### src/rtl/memory_cycle_if.sv
// Memory bus between the memory stage (master) and the data memory (slave).
interface memory_cycle_if;
   logic        mem_req;
   logic        mem_we;
   logic [15:0] mem_addr;
   logic [15:0] mem_wdata;
   logic [15:0] mem_rdata;
   logic        mem_ack;

   modport master (
      output mem_req,
      output mem_we,
      output mem_addr,
      output mem_wdata,
      input  mem_rdata,
      input  mem_ack
   );

   modport slave (
      input  mem_req,
      input  mem_we,
      input  mem_addr,
      input  mem_wdata,
      output mem_rdata,
      output mem_ack
   );
endinterface

### src/rtl/memory_cycle.sv
// Memory stage of the pipeline: latches the execute-stage results, runs
// LOAD/STORE accesses on the memory bus (stalling upstream until ack),
// selects write-back data and resolves branches.
// Optional feature: define MEM_TIMEOUT_EN to abort an access after 16
// cycles without ack, flagging a sticky mem_err.
module memory_cycle (
   input  logic                  clk,
   input  logic                  rst,
   input  logic [15:0]           aluout,
   input  logic [15:0]           bout,
   input  logic [3:0]            rdout,
   input  logic [3:0]            op,
   input  logic                  zero,
   input  logic                  pos,
   input  logic                  regwrite,
   input  logic                  execute_pcwrite,
   memory_cycle_if.master        mem,
   output logic [15:0]           forwarded_aluout,
   output logic [15:0]           wbdata,
   output logic [3:0]            rdout_m,
   output logic [3:0]            opout_m,
   output logic                  regwriteout,
   output logic                  branch_taken,
   output logic                  stall,
   output logic                  mem_err
);

   localparam logic [3:0] OP_LOAD  = 4'h8;
   localparam logic [3:0] OP_STORE = 4'h9;
   localparam logic [3:0] OP_BEQ   = 4'hA;
   localparam logic [3:0] OP_BGT   = 4'hB;

   typedef enum logic {
      IDLE   = 1'b0,
      ACCESS = 1'b1
   } state_t;

   state_t      state_q, state_d;
   logic [15:0] aluout_q, aluout_d;
   logic [15:0] bout_q, bout_d;
   logic [3:0]  rd_q, rd_d;
   logic [3:0]  op_q, op_d;
   logic        zero_q, zero_d;
   logic        pos_q, pos_d;
   logic        regwrite_q, regwrite_d;
   logic        pcwrite_q, pcwrite_d;
   logic [15:0] load_q, load_d;

`ifdef MEM_TIMEOUT_EN
   logic [3:0]  cnt_q, cnt_d;
   logic        err_q, err_d;
   logic        suppress_q, suppress_d;
`endif

   logic in_is_mem;
   assign in_is_mem = (op == OP_LOAD) || (op == OP_STORE);

   // Stage registers: capture new instruction whenever not stalled.
   always_comb begin
      aluout_d   = aluout_q;
      bout_d     = bout_q;
      rd_d       = rd_q;
      op_d       = op_q;
      zero_d     = zero_q;
      pos_d      = pos_q;
      regwrite_d = regwrite_q;
      pcwrite_d  = pcwrite_q;
      if (!stall) begin
         aluout_d   = aluout;
         bout_d     = bout;
         rd_d       = rdout;
         op_d       = op;
         zero_d     = zero;
         pos_d      = pos;
         regwrite_d = regwrite;
         pcwrite_d  = execute_pcwrite;
      end
   end

   // Access FSM: enter ACCESS on a captured LOAD/STORE, leave on ack (or timeout).
   always_comb begin
      state_d = state_q;
      load_d  = load_q;
`ifdef MEM_TIMEOUT_EN
      cnt_d      = cnt_q;
      err_d      = err_q;
      suppress_d = suppress_q;
`endif
      case (state_q)
         IDLE: begin
`ifdef MEM_TIMEOUT_EN
            // A new instruction is captured every IDLE cycle, so the
            // write-back suppression of an aborted access ends here.
            suppress_d = 1'b0;
            cnt_d      = 4'h0;
`endif
            if (in_is_mem) begin
               state_d = ACCESS;
            end
         end
         ACCESS: begin
            if (mem.mem_ack) begin
               state_d = IDLE;
               if (op_q == OP_LOAD) begin
                  load_d = mem.mem_rdata;
               end
            end
`ifdef MEM_TIMEOUT_EN
            else if (cnt_q == 4'hF) begin
               state_d    = IDLE;
               load_d     = 16'h0000;
               suppress_d = 1'b1;
               err_d      = 1'b1;
            end else begin
               cnt_d = cnt_q + 4'h1;
            end
`endif
         end
         default: state_d = IDLE;
      endcase
   end

   // State register with asynchronous clear of every stored value.
   always_ff @(posedge clk or posedge rst) begin
      if (rst) begin
         state_q    <= IDLE;
         aluout_q   <= 16'h0000;
         bout_q     <= 16'h0000;
         rd_q       <= 4'h0;
         op_q       <= 4'h0;
         zero_q     <= 1'b0;
         pos_q      <= 1'b0;
         regwrite_q <= 1'b0;
         pcwrite_q  <= 1'b0;
         load_q     <= 16'h0000;
`ifdef MEM_TIMEOUT_EN
         cnt_q      <= 4'h0;
         err_q      <= 1'b0;
         suppress_q <= 1'b0;
`endif
      end else begin
         state_q    <= state_d;
         aluout_q   <= aluout_d;
         bout_q     <= bout_d;
         rd_q       <= rd_d;
         op_q       <= op_d;
         zero_q     <= zero_d;
         pos_q      <= pos_d;
         regwrite_q <= regwrite_d;
         pcwrite_q  <= pcwrite_d;
         load_q     <= load_d;
`ifdef MEM_TIMEOUT_EN
         cnt_q      <= cnt_d;
         err_q      <= err_d;
         suppress_q <= suppress_d;
`endif
      end
   end

   logic access;
   assign access = (state_q == ACCESS);

   assign stall          = access;
   assign mem.mem_req    = access;
   assign mem.mem_we     = access && (op_q == OP_STORE);
   assign mem.mem_addr   = access ? aluout_q : 16'h0000;
   assign mem.mem_wdata  = access ? bout_q : 16'h0000;

   assign forwarded_aluout = aluout_q;
   assign rdout_m          = rd_q;
   assign opout_m          = op_q;
   assign wbdata           = (op_q == OP_LOAD) ? load_q : aluout_q;

   assign branch_taken = pcwrite_q && (((op_q == OP_BEQ) && zero_q) ||
                                       ((op_q == OP_BGT) && pos_q));

`ifdef MEM_TIMEOUT_EN
   assign regwriteout = regwrite_q && !access && (op_q != OP_STORE) && !suppress_q;
   assign mem_err     = err_q;
`else
   assign regwriteout = regwrite_q && !access && (op_q != OP_STORE);
   assign mem_err     = 1'b0;
`endif

endmodule

### src/flat_wrapper.sv
// flat-port wrapper written by rule: the top's interface ports become plain ports
module memory_cycle_flat 
  (clk, rst, aluout, bout, rdout, op, zero, pos, regwrite, execute_pcwrite, forwarded_aluout, wbdata, rdout_m, opout_m, regwriteout, branch_taken, stall, mem_err, mem_mem_req, mem_mem_we, mem_mem_addr, mem_mem_wdata, mem_mem_rdata, mem_mem_ack);
  memory_cycle_if mem_i ();
  input  logic clk;
  input  logic rst;
  input  logic [15:0] aluout;
  input  logic [15:0] bout;
  input  logic [3:0] rdout;
  input  logic [3:0] op;
  input  logic zero;
  input  logic pos;
  input  logic regwrite;
  input  logic execute_pcwrite;
  output logic [15:0] forwarded_aluout;
  output logic [15:0] wbdata;
  output logic [3:0] rdout_m;
  output logic [3:0] opout_m;
  output logic regwriteout;
  output logic branch_taken;
  output logic stall;
  output logic mem_err;
  output wire logic [$bits(mem_i.mem_req)-1:0] mem_mem_req;
  output wire logic [$bits(mem_i.mem_we)-1:0] mem_mem_we;
  output wire logic [$bits(mem_i.mem_addr)-1:0] mem_mem_addr;
  output wire logic [$bits(mem_i.mem_wdata)-1:0] mem_mem_wdata;
  input wire logic [$bits(mem_i.mem_rdata)-1:0] mem_mem_rdata;
  input wire logic [$bits(mem_i.mem_ack)-1:0] mem_mem_ack;
  assign mem_mem_req = mem_i.mem_req;
  assign mem_mem_we = mem_i.mem_we;
  assign mem_mem_addr = mem_i.mem_addr;
  assign mem_mem_wdata = mem_i.mem_wdata;
  assign mem_i.mem_rdata = mem_mem_rdata;
  assign mem_i.mem_ack = mem_mem_ack;
  memory_cycle u_core (.clk(clk), .rst(rst), .aluout(aluout), .bout(bout), .rdout(rdout), .op(op), .zero(zero), .pos(pos), .regwrite(regwrite), .execute_pcwrite(execute_pcwrite), .mem(mem_i), .forwarded_aluout(forwarded_aluout), .wbdata(wbdata), .rdout_m(rdout_m), .opout_m(opout_m), .regwriteout(regwriteout), .branch_taken(branch_taken), .stall(stall), .mem_err(mem_err));
endmodule
### config.mk
export PLATFORM = ihp-sg13g2
export DESIGN_NAME = memory_cycle_flat
export DESIGN_NICKNAME = d
export VERILOG_FILES = /design/src/rtl/memory_cycle_if.sv /design/src/rtl/memory_cycle.sv /design/src/flat_wrapper.sv
export SDC_FILE = /design/constraint.sdc
export NUM_CORES = 1
export LEC_CHECK = 0
export BUFFER_PORTS_ARGS = -buffer_cell sg13g2_buf_2
export CELL_PAD_IN_SITES_DETAIL_PLACEMENT = 0
export CELL_PAD_IN_SITES_GLOBAL_PLACEMENT = 2
export CORE_MARGIN = 24
export CORE_UTILIZATION = 25
export DETAILED_ROUTE_END_ITERATION = 7
export GPL_TIMING_DRIVEN = 0
export PLACE_DENSITY_LB_ADDON = 0.12
export SKIP_LAST_GASP = 1
export SLEW_MARGIN = 0
export SYNTH_ARGS = -nofsm -noshare
export SYNTH_HDL_FRONTEND = slang
export SYNTH_SLANG_ARGS = --single-unit
### constraint.sdc
create_clock -name clk -period 4.2 [get_ports clk]
set_input_delay 0.42 -clock clk [delete_from_list [all_inputs] [get_ports clk]]
set_output_delay 0.42 -clock clk [all_outputs]
set_load 0.02 [all_outputs]
; ---- After elaboration in Yosys (flattened, before gate mapping)
; Cells that the tools add are included.
[word_totals]
ff_bits = 61
latchBits = 0
mem_bits_rw = 0
rom_bits = 0
input_bits = 63
output_inout_bits = 78
elab_cells = 34
memories = 0
[classes]
add_sub_neg = 0
mul = 0
div_mod_pow = 0
magnitude_cmp = 0
eq_ne = 7
shift = 0
n_mux = 6
n_bitwise = 1
reduce_logical = 10
[ops]
columns = operator, count
row1 = $mux W16, 3
row2 = $eq A4 B4 Y1 const B, 6
row3 = $logic_and A1 B1 Y1, 6
row4 = $ne A4 B4 Y1 const B, 1
row5 = $reduce_and A3 Y1, 1
row6 = $logic_or A1 B1 Y1, 2
row7 = $mux W1, 2
row8 = $pmux W1 S2, 1
row9 = $logic_not A1 Y1, 1
row10 = $not A1 Y1, 1

; ---- Logic depth before layout (Yosys ltp)
; Gate-level depths: netlist of run 1.
[logic_depth]
word_depth = 4
ltp_mapped = 5
ltp_nobuf = 3

; ---- Least setup slack after synthesis of run 1
; OpenSTA, ideal clock, no wires.
[synth_path]
path_kind = reg2out
start = register u_core.op_q[3], in the netlist u_core.opout_m[3]
end = output port wbdata[10]
t_arrival_ps = 836
required_ps = 3780
path_slack_ps = 2944
stages_incl_launch_ff = 5
path_buffers = 1
cell_sequence = dfrbpq_1 nor2b_2 nand2_2 buf_4 mux2_1
[synth_between]
elab_chain_len = 2
[synth_rtl]
columns = item, line_no
row1 = start: declaration, memory_cycle.sv:42  ; logic [3:0] op_q, op_d;
row2 = start signal: assignment, memory_cycle.sv:146  ; op_q <= op_d;
row3 = $eq A4 B4 Y1, memory_cycle.sv:172  ; assign wbdata = (op_q == OP_LOAD) ? load_q : aluout_q;
row4 = $mux W16, memory_cycle.sv:172
row5 = end: declaration, flat_wrapper.sv:16  ; output logic [15:0] wbdata;
; No other way between the ends.

; ---- Worst setup path after layout of run 1
[layout_path]
start = register u_core.state_q, in the netlist u_core.mem.mem_req
end = output port mem_mem_addr[8]
[layout_between]
elab_chain_len = 1
[layout_rtl]
columns = item, line_no
row1 = start: declaration, memory_cycle.sv:38  ; state_t state_q, state_d;
row2 = start signal: assignment, memory_cycle.sv:142  ; state_q <= state_d;
row3 = $mux W16, memory_cycle.sv:166  ; assign mem.mem_addr = access ? aluout_q : 16'h0000;
row4 = end: declaration, flat_wrapper.sv:25  ; output wire logic [$bits(mem_i.mem_addr)-1:0] mem_mem_addr;
; No other way between the ends.

==> impl_metrics.toml, run 1 <==
[status]
status = "complete, but fails checks"
violations = "max-fanout violations"

[setup_path]
ff2ff_setup_slack_ns = 2.78
crit_end = "mem_mem_addr[8]"
reg2reg_depth = 7
cp-end-kind = "output pin"
cp.required_ns = 3.78
criticalPathCategory = "register to output pin"
r2r_start = "u_core.mem.mem_req"
path_max_fanout = 8
worstPathArrival_ns = 1.73
r2r_end = "u_core.load_q[0]"
startpoint = "u_core.mem.mem_req"
startpoint_type = "register"

[clock_tree]
cts-root-buf = "buf_8"
cts_sinks = 61
hold_buffers = 0
post-cts-setup-buffers = 0
cts_buffer_depth = 2
cts_resized = 0
htree_levels = 4
cts_tree = "built"
path_clk_slew_ns = 0.03
clk_latency_ns = 0.29
numCtsBuffers = 17

[sta]
rsz0062_at_grt = "false"
period_minus_slack_ns = 2.15
report.final.slew_viol_count = 0
fmax_ghz = 0.464
hold_viol = 0
worstMarginPinSlew_ns = 0.259
fin_setup_tns_ns = 0
period_share = 0.513
finalSetupViolCount = 0
relSlewSlack = 0.897
fanout_violations = 1
finalClockSkew_ns = 0.00290

[routing]
ant_nets = 0
dr.pass1.iters = 3
viasPerCell = 5.14
drtIter0Drc = 42
wire_per_inst_um = 35.5
num_vias = 1949
drc = 0
wirelength_um = 13500

[power]
irDropWorstVdd_v = 0.00323
leakagePower_uw = 0.803
p_per_area_nw_per_um2 = 262
power_uw = 1880

[floorplanning]
initial_utilization = 0.260
tap-cell-count = 0
core_area_sq_um = 19200
rows = 36
io_pins = 141
fp.dieW_um = 189
die_area_sq_um = 35900
dieHeight_um = 189

[global_route]
grt_pass1_vias = 2349
grt.metal2_usage = 0.117
antenna_found_initial = 0
grt_max_degree = 17
grt_overflow_total = 0
grt_pass1_wl_um = 19100
grtUsagemetal4 = 0
metal3_usage = 0.0882
grt_use_total = 0.0507
top_usage_layer = "Metal2"

[layout]
final_layout_size_suffix_gt1_frac = 0.430
antenna_cells = 0
syn_to_final_growth_pct = 43.4
final_cells = 379
final_net_count = 441
final_common_cell = "buf_2"
final_cell_mix = "140 x buf_2, 76 x mux2_1, 61 x dfrbpq_1"
stdcell_area_sq_um = 7170

[yosys]
ys_top_cells_by_area = "dfrbpq_1 60%, mux2_1 28%, and2_1 5.8%"
synth_warnings = 1
synth-seq-cells = 61
yosys.area.top_type = "dfrbpq_1"
synth-seq-area-share = 0.597
syn_area_sq_um = 5000
syn_inst = 200
synth_nets = 263
synth.top_cell.area_share = 0.597
syn_area_per_cell_sq_um = 25.0
synth_cell_types = 22

[placed_design]
hpwl_um = 11200
place.port_buffers = 139
placed_area_sq_um = 6410
gp_congestion = 0.558
dp.cells = 359

[hold_path]
hold_path_depth = 2
min_path_type = "register to register"
hp-start = "u_core.opout_m[3]"

[flow_run]
drv_cap = 0
[report_power, final]
| group | total [uW] | switching [uW] | internal (uW) |
|---|---|---|---|
| logic | 212 | 100 | 111 |
| clock network | 783 | 212 | 570 |
| registers | 886 | 27.8 | 859 |
| total | 1880 | 341 | 1540 |
[cell type report]
type,instances,area [sq um]
Tie cell,1,7.26
Clock inverter,3,16.3
Multi-Input combinational cell,122,1810
Fill cell,1239,12000
Timing Repair Buffer,159,1410
Inverter,2,10.9
Clock buffer,17,749
Buffer,14,181
Sequential cell,61,2990
[registers in the layout (all words and copies together) (netlist names)]
signal / count
u_core.load_q: 16
u_core.pcwrite_q: 1
u_core.opout_m: 4
u_core.mem.mem_req: 1
u_core.bout_q: 16
u_core.zero_q: 1
u_core.forwarded_aluout: 16
u_core.pos_q: 1
u_core.rdout_m: 4
u_core.regwrite_q: 1
[logic make-up (layout without fill, tap and decap cells)]
| family | Yosys count | after routing | share of synthesized area |
|---|---|---|---|
| and+or+nand+nor | 44 | 44 | 0.0834 |
| muxes | 76 | 76 | 0.276 |
| DFF | 61 | 61 | 0.597 |
| buffers and inverters | 16 | 195 | 0.0384 |
| AOI/OAI and AO/OA | 2 | 2 | 0.00363 |
| other | 1 | 1 | 0.00145 |
[metal layers]
layer / wire, um / vias to the layer above
Metal1: - / 1088
Metal2: 7080 / 861
Metal3: 6370 / 0
Metal4: 0 / 0
Metal5: 0 / -
[cells in the mapped netlist]
master,n
nand2_1,1
a21oi_1,1
nor4_1,1
buf_16,1
nand2_2,1
mux2_1,76
buf_2,1
dfrbpq_1,61
or2_1,1
nor2b_2,1
and3_1,1
buf_4,1
tielo,1
nor2_1,1
and4_1,2
inv_1,2
buf_1,9
buf_8,2
nand2b_1,1
o21ai_1,1
and2_1,32
nor2b_1,2
[worst max-delay path, cell delays in order (launching register included)]
cell      delay (ns)
dfrbpq_1        0.22
buf_8           0.10
buf_1           0.16
buf_2           0.15
buf_1           0.22
buf_1           0.19
buf_1           0.18
and2_1          0.12
buf_2           0.10
[worst min-delay path by stage]
| stage | to | slack [ns] |
|---|---|---|
| global placement | u_core.opout_m[3] | 0.30 |
| CTS | u_core.load_q[6] | 0.30 |
| floorplan | u_core.pcwrite_q | 0.30 |
| finish | u_core.opout_m[3] | 0.31 |
| global route | u_core.bout_q[0] | 0.30 |
| detailed placement | u_core.opout_m[3] | 0.31 |
[per-stage QoR]
step / hold WS [ns] / utilization / worst slack, ns
after floorplan: 0.298 / - / 2.50
final: 0.312 / 0.374 / 2.05
after CTS: 0.302 / 0.374 / 1.94
after detailed placement: 0.308 / 0.334 / 2.25
after global routing: 0.301 / 0.374 / 1.83
after global placement: 0.299 / 0.326 / 1.90
Power figures use the tool's default switching activity.
==> inputs of run 2 (changes only) <==
ABC_AREA = 1   (was unset)
clock period = 2 ns   (was 4.2 ns; I/O delays follow)
==> run 2 against run 1 <==
The flow still finishes with violations (max-fanout violations); critical endpoint is now wbdata[15]; highest routed layer is now Metal5; sequential share of layout area down 0.98 points; hold slack worse by 0.26 ns; non-clock buffer count up 13; worst setup slack worse by 1.8 ns.
==> impl_metrics.toml, run 2 <==
[status]
status = "complete, but fails checks"
violations = "max-fanout violations"

[sta]
rsz0062_at_grt = "false"
hold_viol = 0
relSlewSlack = 0.898
period_minus_slack_ns = 1.78
holdWs_ns = 0.0551
fin_setup_tns_ns = 0
finalSetupViolCount = 0
report.final.slew_viol_count = 0
fanout_violations = 1
fmax_ghz = 0.562
worstMarginPinSlew_ns = 0.256
period_share = 0.890
finalClockSkew_ns = 0.00253

[yosys]
synth.top_cell.area_share = 0.585
yosys.area.top_type = "dfrbpq_1"
synth-seq-area-share = 0.585
ys_top_cells_by_area = "dfrbpq_1 59%, nand2_1 13%, a21o_1 8.0%"
synth_common_cells = "88 x nand2_1, 61 x dfrbpq_1, 56 x inv_1"
synth_cell_types = 19
yosys.cell_count.top_type = "nand2_1"
synth_nets = 375
syn_inst = 312
synth_flop_cell = "dfrbpq_1"
synth_warnings = 1
synth-seq-cells = 61
syn_area_sq_um = 5110
syn_area_per_cell_sq_um = 16.4

[floorplanning]
rows = 37
initial_utilization = 0.256
die_area_sq_um = 36500
fp.dieW_um = 191
io_pins = 141
dieHeight_um = 191
core_area_sq_um = 19900
tap-cell-count = 0

[setup_path]
startpoint_type = "register"
cp-end-kind = "output pin"
r2r_start = "u_core.mem.mem_req"
reg2reg_depth = 7
r2r_end = "u_core.forwarded_aluout[2]"
ff2ff_setup_slack_ns = 0.65
path_max_fanout = 8
cp.required_ns = 1.80
worstPathArrival_ns = 1.58
criticalPathCategory = "register to output pin"

[clock_tree]
clk_latency_ns = 0.29
post-cts-setup-buffers = 0
cts-root-buf = "buf_8"
htree_levels = 4
numCtsBuffers = 17
path_clk_slew_ns = 0.03
cts_sinks = 61
cts_buffer_depth = 2
cts_tree = "built"

[flow_run]
drv_cap = 0

[routing]
viasPerCell = 5.09
dr.pass1.iters = 4
drtIter0Drc = 84
wire_per_inst_um = 31.7
wirelength_um = 15800
num_vias = 2543
drc = 0
ant_nets = 0

[hold_path]
hp-start = "mem_mem_ack"
min_to = "u_core.mem.mem_req"
min_path_type = "input port to register"
hold_path_depth = 2

[global_route]
antenna_found_initial = 0
grt_max_degree = 17
grt_use_total = 0.0590
grt_pass1_wl_um = 22400
grt_overflow_total = 0
grt_pass1_vias = 2840

[layout]
final_net_count = 562
stdcell_area_sq_um = 7350
final_layout_size_suffix_gt1_frac = 0.334
final_cell_mix = "145 x buf_2, 88 x nand2_1, 61 x dfrbpq_1"
syn_to_final_growth_pct = 43.8
antenna_cells = 0
final_common_cell = "buf_2"

[placed_design]
place.port_buffers = 139
hpwl_um = 13200
placed_area_sq_um = 6580
gp_congestion = 0.521

[power]
irDropWorstVdd_v = 0.00898
leakagePower_uw = 0.820
p_per_area_nw_per_um2 = 548
-- run 2: changes by cell type after synthesis, moves of 4 or more --
cell | previous run | this run
nand2_1 | 1 | 88
mux2_1 | 76 | 7
inv_1 | 2 | 56
a21o_1 | 0 | 32
and2_1 | 32 | 0
o21ai_1 | 1 | 22
nand4_1 | 0 | 17
buf_2 | 1 | 5
-- run 2: area by class of cell --
| type | instances | area (sq um) |
|---|---|---|
| plain buffers | 18 | 154 |
| clock buffers | 17 | 749 |
| clock inverters | 3 | 16.3 |
| fillers | 1365 | 12600 |
| inverters | 57 | 312 |
| multi-input cells | 175 | 1650 |
| flip-flops and latches | 61 | 2990 |
| tie cells | 1 | 7.26 |
| repair buffers | 168 | 1470 |
-- run 2: worst max path at each step --
stage,startpoint,to
floorplan,rst,u_core.bout_q[0]
global placement,rst,u_core.load_q[2]
detailed placement,u_core.opout_m[1],wbdata[15]
CTS,u_core.opout_m[1],wbdata[15]
global route,u_core.opout_m[1],wbdata[15]
finish,u_core.opout_m[1],wbdata[15]
-- run 2: metal layers --
metal,vias to the layer above,global-route usage,wire length (um)
Metal3,3,0.0890,6670
Metal5,-,0,8
Metal1,1408,-,-
Metal4,2,0,8
Metal2,1130,0.154,9150
-- run 2: logic make-up after synthesis --
| logic type | count (synthesis) | synth area share |
|---|---|---|
| AND/OR/NAND/NOR | 112 | 0.175 |
| buffers and inverters | 75 | 0.0913 |
| flip-flops | 61 | 0.585 |
| AO/OA/AOI/OAI | 56 | 0.122 |
| multiplexers | 7 | 0.0249 |
| other | 1 | 0.00142 |
-- run 2: per-stage QoR --
step | util | power (uW) | cells | setup WS (ns)
finish | 0.368 | 4030 | 500 | 0.220
global route | 0.368 | 4180 | 500 | 0.0426
CTS | 0.368 | 4080 | 500 | 0.0852
detailed placement | 0.330 | 2400 | 480 | 0.400
global placement | 0.319 | 2380 | 451 | -0.117
floorplan | - | 2150 | 312 | 0.522
-- run 2: where the power goes --
part / switching [uW] / total (uW) / internal (uW)
clock: 459 / 1660 / 1200
sequential: 55.4 / 1890 / 1830
combinational: 285 / 483 / 198
-- run 2: repair_timing --
item / 4_1_cts / 5_1_grt
setup endpoints to repair: 0 / 4
hold buffers: 0 / 0
resized for setup: 0 / 1
-- run 2: worst max-delay path: stages (launching register included) --
cell	delay (ns)
dfrbpq_1	0.22
nor3_2	0.20
buf_2	0.20
nand2_2	0.10
buf_2	0.12
buf_1	0.17
o21ai_1	0.15
buf_2	0.14
==> inputs of run 3 (changes only) <==
ABC_AREA = unset   (was 1)
CORE_ASPECT_RATIO = 1.2   (was unset)
==> run 3 against run 2 <==
Via count decreased by 20%; flip-flop and latch count is the same; the flow still finishes with violations (max-fanout violations); largest cell class unchanged; count of clock-buffer cells in the layout stayed put.
==> impl_metrics.toml, run 3 (synthesis gave the netlist of run 1 again) <==
[layout]
final_common_cell = "buf_2"
final_util = 0.368
fillers = 1250
stdcell_area_sq_um = 7190
final_net_count = 442
syn_to_final_growth_pct = 43.6
antenna_cells = 0
final_layout_size_suffix_gt1_frac = 0.434
final_cells = 380
final_cell_mix = "142 x buf_2, 76 x mux2_1, 61 x dfrbpq_1"

[routing]
wl_metal2_um = 7310
drtIter0Drc = 59
wire_per_inst_um = 35.3
dr_wl_metal4_um = 2
wl_metal3_um = 6100
num_vias = 2037
ant_nets = 0
drc = 0
wirelength_um = 13400
viasPerCell = 5.36
dr.pass1.iters = 4

[sta]
finalClockSkew_ns = 0.00390
report.final.slew_viol_count = 0
rsz0062_at_grt = "false"
holdWs_ns = 0.0946
fmax_ghz = 0.576
fanout_violations = 1
hold_viol = 0
finalSetupViolCount = 0
period_minus_slack_ns = 1.74
period_share = 0.868
worstMarginPinSlew_ns = 0.274
relSlewSlack = 0.891
worst_slack_ns = 0.264

[setup_path]
ff2ff_setup_slack_ns = 0.60
startpoint = "u_core.mem.mem_req"
path_max_fanout = 8
cp.required_ns = 1.80
startpoint_type = "register"
cp-end-kind = "output pin"
criticalPathCategory = "register to output pin"
r2r_start = "u_core.mem.mem_req"
worstPathArrival_ns = 1.54

[clock_tree]
hold_buffers = 0
cts-root-buf = "buf_8"
htree_levels = 4
cts_sinks = 61
cts_buffer_depth = 2
clk_latency_ns = 0.29
numCtsBuffers = 17
cts_tree = "built"
path_clk_slew_ns = 0.03

[power]
irDropWorstVdd_v = 0.00317
p_sw_frac = 0.180
p_clk_frac = 0.416
switchingPower_uw = 713
seq_power_share = 0.471
p_int_uw = 3240
combPwrFrac = 0.113
p_per_area_nw_per_um2 = 550
leakagePower_uw = 0.823

[global_route]
antenna_found_initial = 0
grt_pass1_vias = 2368
grt_pass1_wl_um = 19200
grt_max_degree = 17
grt_overflow_total = 0
grt_use_total = 0.0517

[hold_path]
hp-start = "op[3]"
min_path_type = "input port to register"

[status]
status = "complete, but fails checks"
violations = "max-fanout violations"

[floorplanning]
io_pins = 141
fp.dieW_um = 177
rows = 40
core_area_sq_um = 19500
dieHeight_um = 203
tap-cell-count = 0
die_area_sq_um = 35900
initial_utilization = 0.256

[placed_design]
gp_congestion = 0.556
dp.cells = 360
placed_area_sq_um = 6420
hpwl_um = 11100
dp_slack_ns = 0.339
place.port_buffers = 139

[flow_run]
drv_cap = 0
[run 3: cell types whose count changed in the layout (fill, tap and decap cells not counted), sizes merged, moves of 12 or more]
cell / delta
nand2: -87
mux2: +69
inv: -55
a21o: -32
and2: +32
o21ai: -21
nand4: -17
buf: -12
[run 3: worst paths after layout]
path                                     end  depth (start not counted)
min in group asynchronous   u_core.bout_q[7]                          4
max reg2reg                 u_core.load_q[2]                          7
max in group asynchronous  u_core.bout_q[10]                          6
min reg2reg                u_core.bout_q[15]                          1
min                        u_core.opout_m[3]                          3
max                          mem_mem_addr[2]                          8
[run 3: final cells by class]
class	instances	area (sq um)	area share
timing repair buffer	160	1420	0.197
inverter	2	10.9	0.00152
clock inverter	3	16.3	0.00227
multi-input combinational	122	1810	0.253
sequential	61	2990	0.416
tie	1	7.26	0.00101
buffer	14	181	0.0253
clock buffer	17	749	0.104
[run 3: timing repair]
item	CTS	global route
endpoints found under the setup margin	0	8
setup buffers	0	0
gates resized for setup	0	2
[run 3: routing by layer]
metal   share of wire  global-route usage  vias to the layer above
Metal1              -                   -                     1097
Metal2           0.55               0.126                      938
Metal3           0.45              0.0847                        2
Metal4        0.00015                   0                        0
Metal5              0                   0                        -
[run 3: critical path, cell delays in order, from the launching register on]
cell      delay (ns)
dfrbpq_1        0.22
buf_8           0.10
buf_1           0.15
buf_2           0.14
buf_2           0.15
buf_1           0.14
buf_2           0.15
and2_1          0.10
buf_2           0.10
[run 3: metrics by stage]
step	total power, uW	setup TNS, ns
global route	4090	0
floorplan	2120	0
global placement	2320	-2.92
finish	3950	0
CTS	4000	0
detailed placement	2330	0
[run 3: power groups by stage]
stage                     combinational (uW)  clock (uW)  sequential (uW)
after global placement                   442           0             1880
after CTS                                455        1680             1860
after global routing                     482        1740             1880
final                                    445        1640             1860
after floorplan                          238           0             1890
after detailed placement                 454           0             1880
